[config.mk]
export PLATFORM = asap7
export DESIGN_NAME = fp_unpack_flat
export DESIGN_NICKNAME = d
export VERILOG_FILES = /design/src/rtl/fp_unpack_pkg.sv /design/src/rtl/fp_unpack_if.sv /design/src/rtl/fp_unpack_lzc.sv /design/src/rtl/fp_unpack.sv /design/src/flat_wrapper.sv
export SDC_FILE = /design/constraint.sdc
export NUM_CORES = 1
export LEC_CHECK = 0
export ABC_AREA = 0
export BUFFER_PORTS_ARGS = -buffer_cell BUFx2_ASAP7_75t_R
export CAP_MARGIN = 20
export CORE_ASPECT_RATIO = 0.7
export CORE_MARGIN = 1
export CORE_UTILIZATION = 50
export CORNER = BC
export CTS_CLUSTER_SIZE = 12
export DETAILED_ROUTE_END_ITERATION = 10
export PLACE_DENSITY = 0.81
export SLEW_MARGIN = 30
export SYNTH_ARGS = -nofsm -noshare
export SYNTH_HDL_FRONTEND = slang
export SYNTH_SLANG_ARGS = --single-unit
[constraint.sdc]
# times in ps, capacitances in fF
create_clock -name clk_i -period 345 [get_ports clk_i]
set_input_delay 69 -clock clk_i [delete_from_list [all_inputs] [get_ports clk_i]]
set_output_delay 69 -clock clk_i [all_outputs]
set_load 10 [all_outputs]
[src/rtl/fp_unpack_pkg.sv]
// fp_unpack_pkg: shared types and format helpers for the FPU operand unpacker.
//   fp_format_e          : supported IEEE-754 formats
//   fp_class_t           : one-hot operand class {zero, subnormal, normal, inf, qnan, snan}
//   fp_exp_bits/fp_man_bits/fp_width/fp_lz_bits : field widths derived from a format
package fp_unpack_pkg;

   typedef enum logic [1:0] {
      FP32 = 2'd0,
      FP64 = 2'd1,
      FP16 = 2'd2
   } fp_format_e;

   typedef struct packed {
      logic zero;
      logic subnormal;
      logic normal;
      logic inf;
      logic qnan;
      logic snan;
   } fp_class_t;

   function automatic int unsigned fp_exp_bits(fp_format_e fmt);
      case (fmt)
         FP64:    return 32'd11;
         FP16:    return 32'd5;
         default: return 32'd8;
      endcase
   endfunction

   function automatic int unsigned fp_man_bits(fp_format_e fmt);
      case (fmt)
         FP64:    return 32'd52;
         FP16:    return 32'd10;
         default: return 32'd23;
      endcase
   endfunction

   function automatic int unsigned fp_width(fp_format_e fmt);
      return 32'd1 + fp_exp_bits(fmt) + fp_man_bits(fmt);
   endfunction

   // Leading-zero count of the mantissa field ranges 0..MANT_WIDTH-1.
   function automatic int unsigned fp_lz_bits(fp_format_e fmt);
      return $clog2(fp_man_bits(fmt));
   endfunction

endpackage

[src/rtl/fp_unpack_if.sv]
// fp_unpack_if: operand-in / unpacked-result-out bus of fp_unpack.
//   valid_i, ready_o, operand_i              : upstream handshake and packed operand
//   valid_o, ready_i, sign_o, exp_o, mant_o,
//   class_o                                  : downstream handshake and unpacked fields
//   modport slave  : the unpack unit
//   modport master : the environment driving it
interface fp_unpack_if #(
   parameter fp_unpack_pkg::fp_format_e FP_FORMAT = fp_unpack_pkg::FP32
);
   import fp_unpack_pkg::*;

   localparam int unsigned EXP_WIDTH  = fp_exp_bits(FP_FORMAT);
   localparam int unsigned MANT_WIDTH = fp_man_bits(FP_FORMAT);
   localparam int unsigned FP_WIDTH   = fp_width(FP_FORMAT);

   logic                  valid_i;
   logic                  ready_o;
   logic [FP_WIDTH-1:0]   operand_i;
   logic                  valid_o;
   logic                  ready_i;
   logic                  sign_o;
   logic [EXP_WIDTH+1:0]  exp_o;
   logic [MANT_WIDTH:0]   mant_o;
   fp_class_t             class_o;

   modport slave (
      input  valid_i, operand_i, ready_i,
      output ready_o, valid_o, sign_o, exp_o, mant_o, class_o
   );

   modport master (
      output valid_i, operand_i, ready_i,
      input  ready_o, valid_o, sign_o, exp_o, mant_o, class_o
   );

endinterface

[src/rtl/fp_unpack_lzc.sv]
// fp_lzc: combinational leading-zero counter.
//   i_data : input vector
//   o_cnt  : number of zeros above the highest set bit (0 when i_data == 0)
module fp_lzc #(
   parameter int unsigned WIDTH = 23,
   parameter int unsigned CNT_W = (WIDTH > 1) ? $clog2(WIDTH) : 1
) (
   input  logic [WIDTH-1:0] i_data,
   output logic [CNT_W-1:0] o_cnt
);

   // Scan upward so the highest set bit determines the final count.
   always_comb begin
      o_cnt = '0;
      for (int i = 0; i < int'(WIDTH); i++) begin
         o_cnt = i_data[i] ? CNT_W'(int'(WIDTH) - 1 - i) : o_cnt;
      end
   end

endmodule

[src/rtl/fp_unpack.sv]
// fp_unpack: FPU operand front end. Unpacks an IEEE-754 operand into sign, extended
// biased exponent (EXP_WIDTH+2 bits, two's complement), mantissa with explicit hidden
// bit and a one-hot class. Subnormals are normalized (mantissa MSB = 1, exponent <= 0).
// Two-stage valid/ready pipeline, latency 2, throughput 1 per cycle.
//   clk_i   : clock
//   reset_i : synchronous active-high reset
//   bus     : fp_unpack_if.slave (operand in, unpacked result out)
// Configuration macro FP_UNPACK_DAZ_EN: when defined, subnormal inputs are classed as
// zero (exp 0, mant 0, sign kept).
module fp_unpack
   import fp_unpack_pkg::*;
#(
   parameter fp_format_e FP_FORMAT = FP32
) (
   input  logic          clk_i,
   input  logic          reset_i,
   fp_unpack_if.slave    bus
);

   localparam int unsigned EXP_W  = fp_exp_bits(FP_FORMAT);
   localparam int unsigned MANT_W = fp_man_bits(FP_FORMAT);
   localparam int unsigned FP_W   = fp_width(FP_FORMAT);
   localparam int unsigned LZ_W   = fp_lz_bits(FP_FORMAT);
   localparam int unsigned XEXP_W = EXP_W + 2;

   // Field split of the incoming operand
   logic              w_sign;
   logic [EXP_W-1:0]  w_exp;
   logic [MANT_W-1:0] w_mant;
   logic [LZ_W-1:0]   w_lz;
   fp_class_t         w_cls;
   logic              w_adv1;
   logic              w_adv2;

   // Stage 1 registers
   logic              r_v1;
   logic              r_s1_sign;
   logic [EXP_W-1:0]  r_s1_exp;
   logic [MANT_W-1:0] r_s1_mant;
   logic [LZ_W-1:0]   r_s1_lz;
   fp_class_t         r_s1_cls;

   // Stage 2 (output) registers
   logic              r_v2;
   logic              r_s2_sign;
   logic [XEXP_W-1:0] r_s2_exp;
   logic [MANT_W:0]   r_s2_mant;
   fp_class_t         r_s2_cls;

   // Stage 2 combinational results
   logic [XEXP_W-1:0] w_xexp;
   logic [MANT_W:0]   w_xmant;

   assign w_sign = bus.operand_i[FP_W-1];
   assign w_exp  = bus.operand_i[FP_W-2 -: EXP_W];
   assign w_mant = bus.operand_i[MANT_W-1:0];

   fp_lzc #(.WIDTH(MANT_W), .CNT_W(LZ_W)) u_lzc (
      .i_data (w_mant),
      .o_cnt  (w_lz)
   );

   // A full output stage frees up when downstream takes it; stage 1 frees up behind it.
   assign w_adv2 = !r_v2 || bus.ready_i;
   assign w_adv1 = !r_v1 || w_adv2;

   // Operand classification from the exponent/mantissa fields
   always_comb begin
      w_cls = '0;
      if (&w_exp) begin
         if (w_mant == '0) begin
            w_cls.inf = 1'b1;
         end else if (w_mant[MANT_W-1]) begin
            w_cls.qnan = 1'b1;
         end else begin
            w_cls.snan = 1'b1;
         end
      end else if (w_exp == '0) begin
         if (w_mant == '0) begin
            w_cls.zero = 1'b1;
         end else begin
`ifdef FP_UNPACK_DAZ_EN
            w_cls.zero = 1'b1;
`else
            w_cls.subnormal = 1'b1;
`endif
         end
      end else begin
         w_cls.normal = 1'b1;
      end
   end

   // Stage 1 register: capture fields, class and leading-zero count
   always_ff @(posedge clk_i) begin
      if (reset_i) begin
         r_v1      <= 1'b0;
         r_s1_sign <= 1'b0;
         r_s1_exp  <= '0;
         r_s1_mant <= '0;
         r_s1_lz   <= '0;
         r_s1_cls  <= '0;
      end else if (w_adv1) begin
         r_v1 <= bus.valid_i;
         if (bus.valid_i) begin
            r_s1_sign <= w_sign;
            r_s1_exp  <= w_exp;
            r_s1_mant <= w_mant;
            r_s1_lz   <= w_lz;
            r_s1_cls  <= w_cls;
         end
      end
   end

   // Stage 2 datapath: normalization shift and per-class exponent/mantissa select
   always_comb begin
      w_xexp  = '0;
      w_xmant = '0;
      if (r_s1_cls.normal) begin
         w_xexp  = {2'b00, r_s1_exp};
         w_xmant = {1'b1, r_s1_mant};
      end else if (r_s1_cls.subnormal) begin
         // Shift the top set bit into the hidden-bit position; exponent becomes -lz.
         w_xexp  = XEXP_W'(0) - XEXP_W'(r_s1_lz);
         w_xmant = {r_s1_mant, 1'b0} << r_s1_lz;
      end else if (r_s1_cls.inf) begin
         w_xexp  = {2'b00, {EXP_W{1'b1}}};
         w_xmant = '0;
      end else if (r_s1_cls.qnan || r_s1_cls.snan) begin
         w_xexp  = {2'b00, {EXP_W{1'b1}}};
         w_xmant = {1'b1, r_s1_mant};
      end else begin
         w_xexp  = '0;
         w_xmant = '0;
      end
   end

   // Stage 2 register: outputs only change when a new result is moved in
   always_ff @(posedge clk_i) begin
      if (reset_i) begin
         r_v2      <= 1'b0;
         r_s2_sign <= 1'b0;
         r_s2_exp  <= '0;
         r_s2_mant <= '0;
         r_s2_cls  <= '0;
      end else if (w_adv2) begin
         r_v2 <= r_v1;
         if (r_v1) begin
            r_s2_sign <= r_s1_sign;
            r_s2_exp  <= w_xexp;
            r_s2_mant <= w_xmant;
            r_s2_cls  <= r_s1_cls;
         end
      end
   end

   assign bus.ready_o = w_adv1;
   assign bus.valid_o = r_v2;
   assign bus.sign_o  = r_s2_sign;
   assign bus.exp_o   = r_s2_exp;
   assign bus.mant_o  = r_s2_mant;
   assign bus.class_o = r_s2_cls;

endmodule

[src/flat_wrapper.sv]
// flat-port wrapper written by rule: the top's interface ports become plain ports
module fp_unpack_flat import fp_unpack_pkg::*;
#(
   parameter fp_format_e FP_FORMAT = FP32
)
  (clk_i, reset_i, bus_valid_i, bus_operand_i, bus_ready_i, bus_ready_o, bus_valid_o, bus_sign_o, bus_exp_o, bus_mant_o, bus_class_o);
  fp_unpack_if #(.FP_FORMAT(FP_FORMAT)) bus_i ();
  input  logic clk_i;
  input  logic reset_i;
  input wire logic [$bits(bus_i.valid_i)-1:0] bus_valid_i;
  input wire logic [$bits(bus_i.operand_i)-1:0] bus_operand_i;
  input wire logic [$bits(bus_i.ready_i)-1:0] bus_ready_i;
  output wire logic [$bits(bus_i.ready_o)-1:0] bus_ready_o;
  output wire logic [$bits(bus_i.valid_o)-1:0] bus_valid_o;
  output wire logic [$bits(bus_i.sign_o)-1:0] bus_sign_o;
  output wire logic [$bits(bus_i.exp_o)-1:0] bus_exp_o;
  output wire logic [$bits(bus_i.mant_o)-1:0] bus_mant_o;
  output wire logic [$bits(bus_i.class_o)-1:0] bus_class_o;
  assign bus_i.valid_i = bus_valid_i;
  assign bus_i.operand_i = bus_operand_i;
  assign bus_i.ready_i = bus_ready_i;
  assign bus_ready_o = bus_i.ready_o;
  assign bus_valid_o = bus_i.valid_o;
  assign bus_sign_o = bus_i.sign_o;
  assign bus_exp_o = bus_i.exp_o;
  assign bus_mant_o = bus_i.mant_o;
  assign bus_class_o = bus_i.class_o;
  fp_unpack #(.FP_FORMAT(FP_FORMAT)) u_core (.clk_i(clk_i), .reset_i(reset_i), .bus(bus_i));
endmodule
==> flow_summary.toml, run 1 <==
[run_status]
status = "completed"

[cells_and_area]
area_delta_synth_final_pct = 10.0
multi_input_area_um2 = 43.3
fin_util_pct = 57.1
diodes = 0
finalNetCount = 729
drive_gt1_share_pct = 42.3
layout_commonest_cell = "OA211x2"
regArea_um2 = 24.8
layout_common_cells = "OA211x2, INVx1, DFFHQNx1"
num-fill-cells = 794

[setup_path]
crit_chain = "OR3x1, BUFx3, BUFx2"
crit_family = "buffers and inverters"
crit_type = "flop to primary output"
crit_required_ps = 276
r2r_cells = 7
arrival_ps = 206
cp_max_fo = 25
slowest_delay_ps = 58
reg2reg_slack_ps = 98
crit_path_start_kind = "flop"
worst_r2r_startpoint = "u_core.r_s1_lz[0]"
end_kind = "primary output"
path_buf_inv = 2
cpMaxStageDelayCell = "DFFHQNx1"
r2r-end = "u_core.bus.mant_o[17]"

[sta]
finalSetupViolations = 0
tightest_slew_ps = 120
maxSlewHeadroom_pct = 62.5
fmax_mhz = 3640
finClkSkew_ps = 3.70
min_period_ps = 275
period_share_pct = 79.7
rsz0062_at_grt = "false"
tns_ps = 0
finalHoldViolCount = 0
slew_viol_final = 0

[detailed_routing]
vias = 6475
drtIter0Drc = 325
dr.pass1.iters = 6
routed_wl_mm = 1.88
vias_per_cell = 8.39
drcViolationCount = 0
detail-route-antenna-nets = 0
wl_per_cell_um = 2.44

[yosys]
yosysSeqAreaShare_pct = 32.6
ys.warnings.count = 1
syn_inst = 644
synth_area_um2 = 76.1
yosys.cell_types.count = 32
syn_area_per_cell_um2 = 0.118
syn-num-nets = 680
ys_ff_latch = 85

[run]
cap_viol_max_count = 0

[floorplan]
io_pins = 79
core_um2 = 147
die_w_um = 16.7
dieArea_um2 = 206
fp.dieH_um = 12.3
num_rows = 37
start_util_pct = 51.9

[hold_path]
min_to = "u_core.r_s1_exp[4]"
hold_path_depth = 2
hp-start = "bus_operand_i[27]"
hp-class = "input port to flop"

[cts]
htreeDepth = 3
clk_latency_ps = 50
cts_resized = 0
cts_buffer_depth = 2
root_buffer = "BUFx4"
cts_tree = "built"
postCtsHoldBufs = 0
postCtsSetupRepairBufs = 0
cts_buffers = 9
clock_sinks = 85
cts.reportedPaths.clkPinSlew_ps = 22

[global_route]
grt_pass1_wl_mm = 2.89
grt_overflow = 0
grt_max_degree = 49
track_usage_pct = 10.9
first_global_vias = 5504

[pwr]
ir_worst_vdd_uv = 3580
p_per_area_nw_per_um2 = 11700
p_leak_uw = 0.0532

[place]
dp_hpwl_mm = 1.42
gp_congestion = 0.627
port_buffers = 78
==> cells by family (layout without fill, tap and decap cells) <==
kind of cell           count (synthesis)  in the layout  share of synthesized area [%]
AND/OR/NAND/NOR                      155            155                           18.2
buffers and inverters                146            200                           10.6
XOR/XNOR                               4              4                          0.843
flip-flops                            85             85                           32.6
AO/OA/AOI/OAI                        254            254                           37.8
==> worst reg2reg max path, stage delays in order (launching register included) <==
cell and delay (ps):
DFFHQNx1 38, BUFx3 29, INVx2 35, OA211x2 43, OR3x1 23, AO33x2 29, AO221x1 23, OA211x2 26
==> layer usage <==
layer  routed length, µm  track usage (%)  vias up  part of all wire [%]
M7                     0                0        -                     0
M1                     -                -     2399                     -
M2                   760             29.9     3380                    40
M6                     4                0        0                  0.21
M5                    33             1.91        2                   1.8
M4                   341             4.61       46                    18
M3                   741             17.5      648                    39
==> sequential cells by signal, summed over array words and instances (netlist names) <==
signal              cells
u_core.bus.class_o      6
u_core.bus.exp_o        9
u_core.bus.mant_o      24
u_core.bus.sign_o       1
u_core.bus.valid_o      1
u_core.r_s1_cls         6
u_core.r_s1_exp         8
u_core.r_s1_lz          5
u_core.r_s1_mant       23
u_core.r_s1_sign        1
u_core.r_v1             1
==> worst max path at each step <==
stage	from	end	slack, ps	depth (start not counted)
2_1_floorplan	bus_operand_i[18]	u_core.r_s1_lz[4]	131	6
4_1_cts	u_core.r_v1	bus_ready_o	71	3
3_5_place_dp	bus_valid_i	u_core.r_s1_lz[0]	90	6
3_3_place_gp	bus_valid_i	u_core.r_s1_lz[0]	96	6
5_1_grt	u_core.r_v1	bus_ready_o	63	3
6_report	u_core.r_v1	bus_ready_o	70	3
==> through the flow <==
step	cell area, µm²	std cells	total power [µW]	hold WS, ps	setup WS (ps)
CTS	83.7	772	975	37.9	70.5
finish	83.7	772	976	39.2	70.0
global route	83.7	772	998	37.0	62.9
global placement	81.1	756	671	43.0	95.8
floorplan	76.1	644	628	40.7	131
detailed placement	81.1	756	673	42.8	90.3
==> synthesized netlist by cell type <==
library cell | count | area [µm²]
BUFx6f | 1 | 0.146
OR3x1 | 42 | 3.67
NAND3x1 | 1 | 0.160
BUFx2 | 47 | 3.43
OAI21x1 | 12 | 1.40
OA211x2 | 109 | 12.7
INVx1 | 93 | 4.07
INVx2 | 1 | 0.0583
DFFHQNx1 | 85 | 24.8
AOI221x1 | 5 | 1.02
OA22x2 | 4 | 0.583
OA21x2 | 42 | 4.29
BUFx3 | 4 | 0.350
AND2x2 | 20 | 1.75
OR5x1 | 2 | 0.233
AND3x1 | 14 | 1.22
OR2x2 | 6 | 0.525
NOR2x1 | 9 | 0.787
NOR3x1 | 1 | 0.160
AO33x2 | 2 | 0.292
AO221x1 | 10 | 1.46
AO32x1 | 10 | 1.17
AOI211x1 | 1 | 0.175
AO22x1 | 1 | 0.131
AND4x1 | 3 | 0.306
OA221x2 | 1 | 0.233
AO21x1 | 49 | 4.29
OR4x1 | 6 | 0.612
OAI22x1 | 3 | 0.437
XNOR2x2 | 4 | 0.642
NAND2x1 | 51 | 4.46
AOI21x1 | 5 | 0.583
==> where the power goes <==
group	total, µW	switching [µW]	internal, µW
Combinational	248	143	105
Sequential	414	18.0	396
Clock	314	144	170
Total	976	304	672
==> final cells by class <==
class,count,area share (%)
inverter,94,4.93
clock buffer,13,2.51
clock inverter,3,0.644
tap,74,2.58
multi-input combinational,413,51.7
timing repair buffer,90,8.04
sequential,85,29.6
Power figures use the tool's default switching activity.
==> run 2, diff against run 1 <==
--- a/config.mk
+++ b/config.mk
@@ -5,7 +5,7 @@
 export SDC_FILE = /design/constraint.sdc
 export NUM_CORES = 1
 export LEC_CHECK = 0
-export ABC_AREA = 0
+export ABC_AREA = 1
 export BUFFER_PORTS_ARGS = -buffer_cell BUFx2_ASAP7_75t_R
 export CAP_MARGIN = 20
 export CORE_ASPECT_RATIO = 0.7
==> constraint.sdc (replaced) <==
# times in ps, capacitances in fF
create_clock -name clk_i -period 260 [get_ports clk_i]
set_input_delay 52 -clock clk_i [delete_from_list [all_inputs] [get_ports clk_i]]
set_output_delay 52 -clock clk_i [all_outputs]
set_load 10 [all_outputs]
==> run 2 against run 1 <==
  * Clock power is 9.6% higher
  * Combinational power is 39% higher
  * Cell area is 1.5% higher
  * Sequential power is 34% higher
  * First-iteration DRC count is 43% lower
==> flow_summary.toml, run 2 <==
[floorplan]
die_w_um = 16.8
dieArea_um2 = 208
start_util_pct = 50.8
io_pins = 79
num_rows = 38
fp.dieH_um = 12.4
core_um2 = 151

[sta]
min_period_ps = 230
finalHoldViolCount = 0
tns_ps = 0
tightest_slew_ps = 113
hold_slack_ps = 15.8
period_share_pct = 88.3
rsz0062_at_grt = "false"
fmax_mhz = 4350
finalSetupViolations = 0
finClkSkew_ps = 5.38
maxSlewHeadroom_pct = 64.7
slew_viol_final = 0
fin_ws_ps = 30.3

[yosys]
ys.flop_type = "DFFHQNx1"
yosys.area.top_type = "DFFHQNx1"
ys.warnings.count = 1
synth_commonest_cells = "INVx1, AO21x1, DFFHQNx1"
synth_area_um2 = 76.9
syn_area_per_cell_um2 = 0.117
ys_ff_latch = 85
syn_inst = 659
synthArstFlopShare_pct = 0
synth_area_leaders = "DFFHQNx1, OA21x2, AO21x1"
synth_top_area_share_pct = 32.2
syn-num-nets = 695
yosys.cell_types.count = 27
yosysSeqAreaShare_pct = 32.2
yosysMostFrequentCell = "INVx1"

[place]
dp.cells = 787
dp_hpwl_mm = 1.32
gp_congestion = 0.607
port_buffers = 78
place_ws_ps = 30.6

[global_route]
first_global_vias = 5401
grt_overflow = 0
grt_max_degree = 46
track_usage_pct = 9.83
grt_pass1_wl_mm = 2.65

[cts]
postCtsHoldBufs = 0
cts_resized = 0
clock_sinks = 85
htreeDepth = 3
cts_buffers = 9
cts_tree = "built"
root_buffer = "BUFx4"
clk_latency_ps = 52
postCtsSetupRepairBufs = 0
cts_buffer_depth = 2
cts.reportedPaths.clkPinSlew_ps = 24

[cells_and_area]
layout_common_cells = "INVx1, AO21x1, DFFHQNx1"
layout_commonest_cell = "INVx1"
area_delta_synth_final_pct = 10.6
instances_no_fill = 803
fin_util_pct = 56.2
diodes = 0
drive_gt1_share_pct = 35.6
finalNetCount = 758
largest_reg_flops = 24

[detailed_routing]
routed_wl_mm = 1.67
vias_per_cell = 7.46
vias = 5992
route.m3.wl_um = 683
drcViolationCount = 0
dr.pass1.iters = 3
dr_wl_m4_um = 233
wl_per_cell_um = 2.08
detail-route-antenna-nets = 0
wl_m2_um = 714
drtIter0Drc = 185

[setup_path]
arrival_ps = 272
cp_max_fo = 27
crit_required_ps = 302
crit_type = "flop to flop"
crit_path_start_kind = "flop"
end_kind = "flop"

[run]
cap_viol_max_count = 0

[pwr]
p_per_area_nw_per_um2 = 14600
p_leak_uw = 0.0505
ir_worst_vdd_uv = 4570

[hold_path]
hp-class = "input port to flop"

[run_status]
status = "completed"
[run 2: cell types whose count changed after synthesis, sizes merged, moves of 7 or more]
| cell | change |
|---|---|
| OA211 | -94 |
| AO21 | +42 |
| AOI21 | +42 |
| OR3 | -42 |
| OA21 | +41 |
| NOR2 | +35 |
| AND2 | +25 |
| NAND2 | -18 |
| OAI21 | +11 |
| AOI221 | +8 |
| BUF | -7 |
[run 2: stage by stage]
step / cell area, µm² / power (µW)
after floorplan: 76.9 / 856
after global placement: 82.9 / 913
after detailed placement: 82.9 / 915
after CTS: 85.0 / 1240
after global routing: 85.0 / 1270
final: 85.0 / 1240
[run 2: cells by family after synthesis]
family,count (synthesis),share of synthesized area [%]
flops,85,32.2
compound gates,286,40.3
simple gates,143,16.7
buf+inv,143,10.4
xor+xnor,2,0.417
[run 2: final timing paths]
kind | startpoint | to | slack [ps] | depth (start not counted)
max | u_core.r_s1_lz[0] | u_core.bus.mant_o[22] | 30 | 11
min | bus_valid_i | u_core.r_v1 | 16 | 2
max reg2reg | u_core.r_s1_lz[0] | u_core.bus.mant_o[22] | 30 | 11
min reg2reg | u_core.bus.class_o[0] | u_core.bus.class_o[0] | 37 | 1
[run 2: per-layer routing]
| layer | share of wire, % | track usage [%] |
|---|---|---|
| M2 | 43 | 26.4 |
| M3 | 41 | 16.0 |
| M4 | 14 | 4.02 |
| M5 | 2.1 | 2.10 |
| M6 | 0 | 0 |
| M7 | 0 | 0 |
[run 2: cell type report]
class,count,area [µm²]
well taps,76,2.22
clock inverters,5,0.685
fillers,781,66.2
repair buffers,97,7.52
clock buffers,11,1.43
multi-input cells,431,44.1
flip-flops and latches,85,24.8
inverters,98,4.32
[run 2: report_power, final]
part           leakage, µW  total, µW  switching (µW)  internal (µW)
combinational       0.0352        345             207            138
clock              0.00156        344             191            153
sequential          0.0137        554            27.6            527
total               0.0505       1240             425            818
[run 2: worst max-delay path, cell delays in order, from the launching register on]
cell	delay (ps)
DFFHQNx1	41
BUFx6f	24
INVx3	25
AO21x1	23
AND2x2	17
AOI21x1	13
NOR2x1	9
AO21x1	20
AO21x1	18
NOR2x1	10
OAI21x1	9
AOI21x1	10
==> run 3, diff against run 2 <==
--- a/config.mk
+++ b/config.mk
@@ -6,15 +6,18 @@
 export NUM_CORES = 1
 export LEC_CHECK = 0
 export ABC_AREA = 1
+export ABC_CLOCK_PERIOD_IN_PS = 270
 export BUFFER_PORTS_ARGS = -buffer_cell BUFx2_ASAP7_75t_R
 export CAP_MARGIN = 20
+export CELL_PAD_IN_SITES_DETAIL_PLACEMENT = 1
+export CELL_PAD_IN_SITES_GLOBAL_PLACEMENT = 2
 export CORE_ASPECT_RATIO = 0.7
 export CORE_MARGIN = 1
-export CORE_UTILIZATION = 50
+export CORE_UTILIZATION = 40
 export CORNER = BC
 export CTS_CLUSTER_SIZE = 12
 export DETAILED_ROUTE_END_ITERATION = 10
-export PLACE_DENSITY = 0.81
+export PLACE_DENSITY = 0.95
 export SLEW_MARGIN = 30
 export SYNTH_ARGS = -nofsm -noshare
 export SYNTH_HDL_FRONTEND = slang
==> constraint.sdc (replaced) <==
# times in ps, capacitances in fF
create_clock -name clk_i -period 270 [get_ports clk_i]
set_input_delay 54 -clock clk_i [delete_from_list [all_inputs] [get_ports clk_i]]
set_output_delay 54 -clock clk_i [all_outputs]
set_load 10 [all_outputs]
==> run 3 against run 2 <==
  * Maximum frequency hardly changed
  * Core utilization is 11 points lower
  * Sequential share of layout area is 0.18 points lower
  * Cell count is 0.87% higher
==> flow_summary.toml, run 3 (synthesized netlist as in run 2, its figures left out) <==
[run_status]
status = "completed"

[sta]
slew_viol_final = 0
finalSetupViolations = 0
maxSlewHeadroom_pct = 58.1
fmax_mhz = 4360
hold_slack_ps = 17.1
finalHoldViolCount = 0
finClkSkew_ps = 3.54
period_share_pct = 85.0
min_period_ps = 229
rsz0062_at_grt = "false"
tightest_slew_ps = 134
tns_ps = 0

[floorplan]
num_rows = 42
core_um2 = 187
dieArea_um2 = 253
die_w_um = 18.6
fp.dieH_um = 13.6
start_util_pct = 41.0
io_pins = 79

[detailed_routing]
dr.pass1.iters = 4
drcViolationCount = 0
detail-route-antenna-nets = 0
wl_per_cell_um = 2.34
routed_wl_mm = 1.89
dr_wl_m4_um = 177
drtIter0Drc = 98
top_layer = "M5"
vias_per_cell = 7.36
vias = 5960
route.m3.wl_um = 784
wl_m2_um = 889

[cts]
postCtsSetupRepairBufs = 0
root_buffer = "BUFx4"
postCtsHoldBufs = 0
cts_tree = "built"
clk_latency_ps = 50
cts_buffers = 9
htreeDepth = 3
cts_buffer_depth = 2
cts.reportedPaths.clkPinSlew_ps = 22
clock_sinks = 85
cts_resized = 0

[pwr]
p_sw_share_pct = 33.1
clock_power_share_pct = 32.2
p_leak_uw = 0.0511
p_sw_uw = 423
p_per_area_nw_per_um2 = 15000
p_total_uw = 1280
ir_worst_vdd_uv = 5290
combPwrFrac_pct = 26.1
internal_power_uw = 857
sequentialPowerShare_pct = 41.8

[cells_and_area]
finalNetCount = 757
drive_gt1_share_pct = 35.5
stdcell_area_um2 = 85.6
layout_commonest_cell = "INVx1"
largest_reg_flops = 24
diodes = 0
layout_common_cells = "INVx1, AO21x1, DFFHQNx1"
area_delta_synth_final_pct = 11.3

[setup_path]
arrival_ps = 271
crit_type = "flop to flop"
end_kind = "flop"
cp_max_fo = 26
crit_path_start_kind = "flop"
crit_required_ps = 312

[place]
gp_congestion = 0.582
dpl_cell_area_um2 = 83.1
port_buffers = 78
dp_hpwl_mm = 1.48

[run]
cap_viol_max_count = 0

[global_route]
grt_pass1_wl_mm = 2.94
grt_max_degree = 46
first_global_vias = 5609
track_usage_pct = 9.27
grt_overflow = 0

[hold_path]
hp-class = "input port to flop"
-- run 3: cell types whose count changed in the layout (fill, tap and decap cells not counted), sizes merged --
cell,previous run,this run
CKINVDC,1,0
-- run 3: stage by stage --
stage,setup WS (ps),std cells,util [%]
after global placement,40.9,794,44.3
after global routing,33.6,810,45.7
after CTS,42.7,810,45.7
after detailed placement,36.0,794,44.3
after floorplan,65.3,659,-
final,40.5,810,45.7
-- run 3: worst max-delay path: stages, from the launching register on --
cell and delay (ps):
DFFHQNx1 48, BUFx6f 26, AND2x2 20, AO21x1 17, AND2x2 17, AOI21x1 13, NOR2x1 10, AO21x1 20
AO21x1 18, NOR2x1 10, OAI21x1 9, AOI21x1 9
-- run 3: metal layers --
metal	GRT usage (%)	vias up
M7	0	-
M6	0	0
M5	2.15	0
M4	2.92	47
M3	15.6	290
M2	24.7	3281
M1	-	2342
-- run 3: cell type report --
cell class | instances | area (µm²)
clock buffers | 12 | 2.03
clock inverters | 4 | 0.481
fillers | 1294 | 102
inverters | 98 | 4.32
multi-input cells | 431 | 44.1
flip-flops and latches | 85 | 24.8
well taps | 84 | 2.45
repair buffers | 96 | 7.44
-- run 3: worst paths after layout --
kind,startpoint,to,slack [ps],cells after the start
setup / recovery,u_core.r_s1_lz[0],u_core.bus.mant_o[22],41,11
hold / removal,bus_valid_i,u_core.r_v1,17,2
setup reg to reg,u_core.r_s1_lz[0],u_core.bus.mant_o[22],41,11
hold reg to reg,u_core.bus.sign_o,u_core.bus.sign_o,37,1
-- run 3: power groups by stage --
stage               Sequential [µW]  Combinational (µW)  Clock [µW]
global route                    537                 347         431
CTS                             534                 333         416
floorplan                       546                 278           0
finish                          535                 334         412
detailed placement              553                 333           0
global placement                552                 329           0
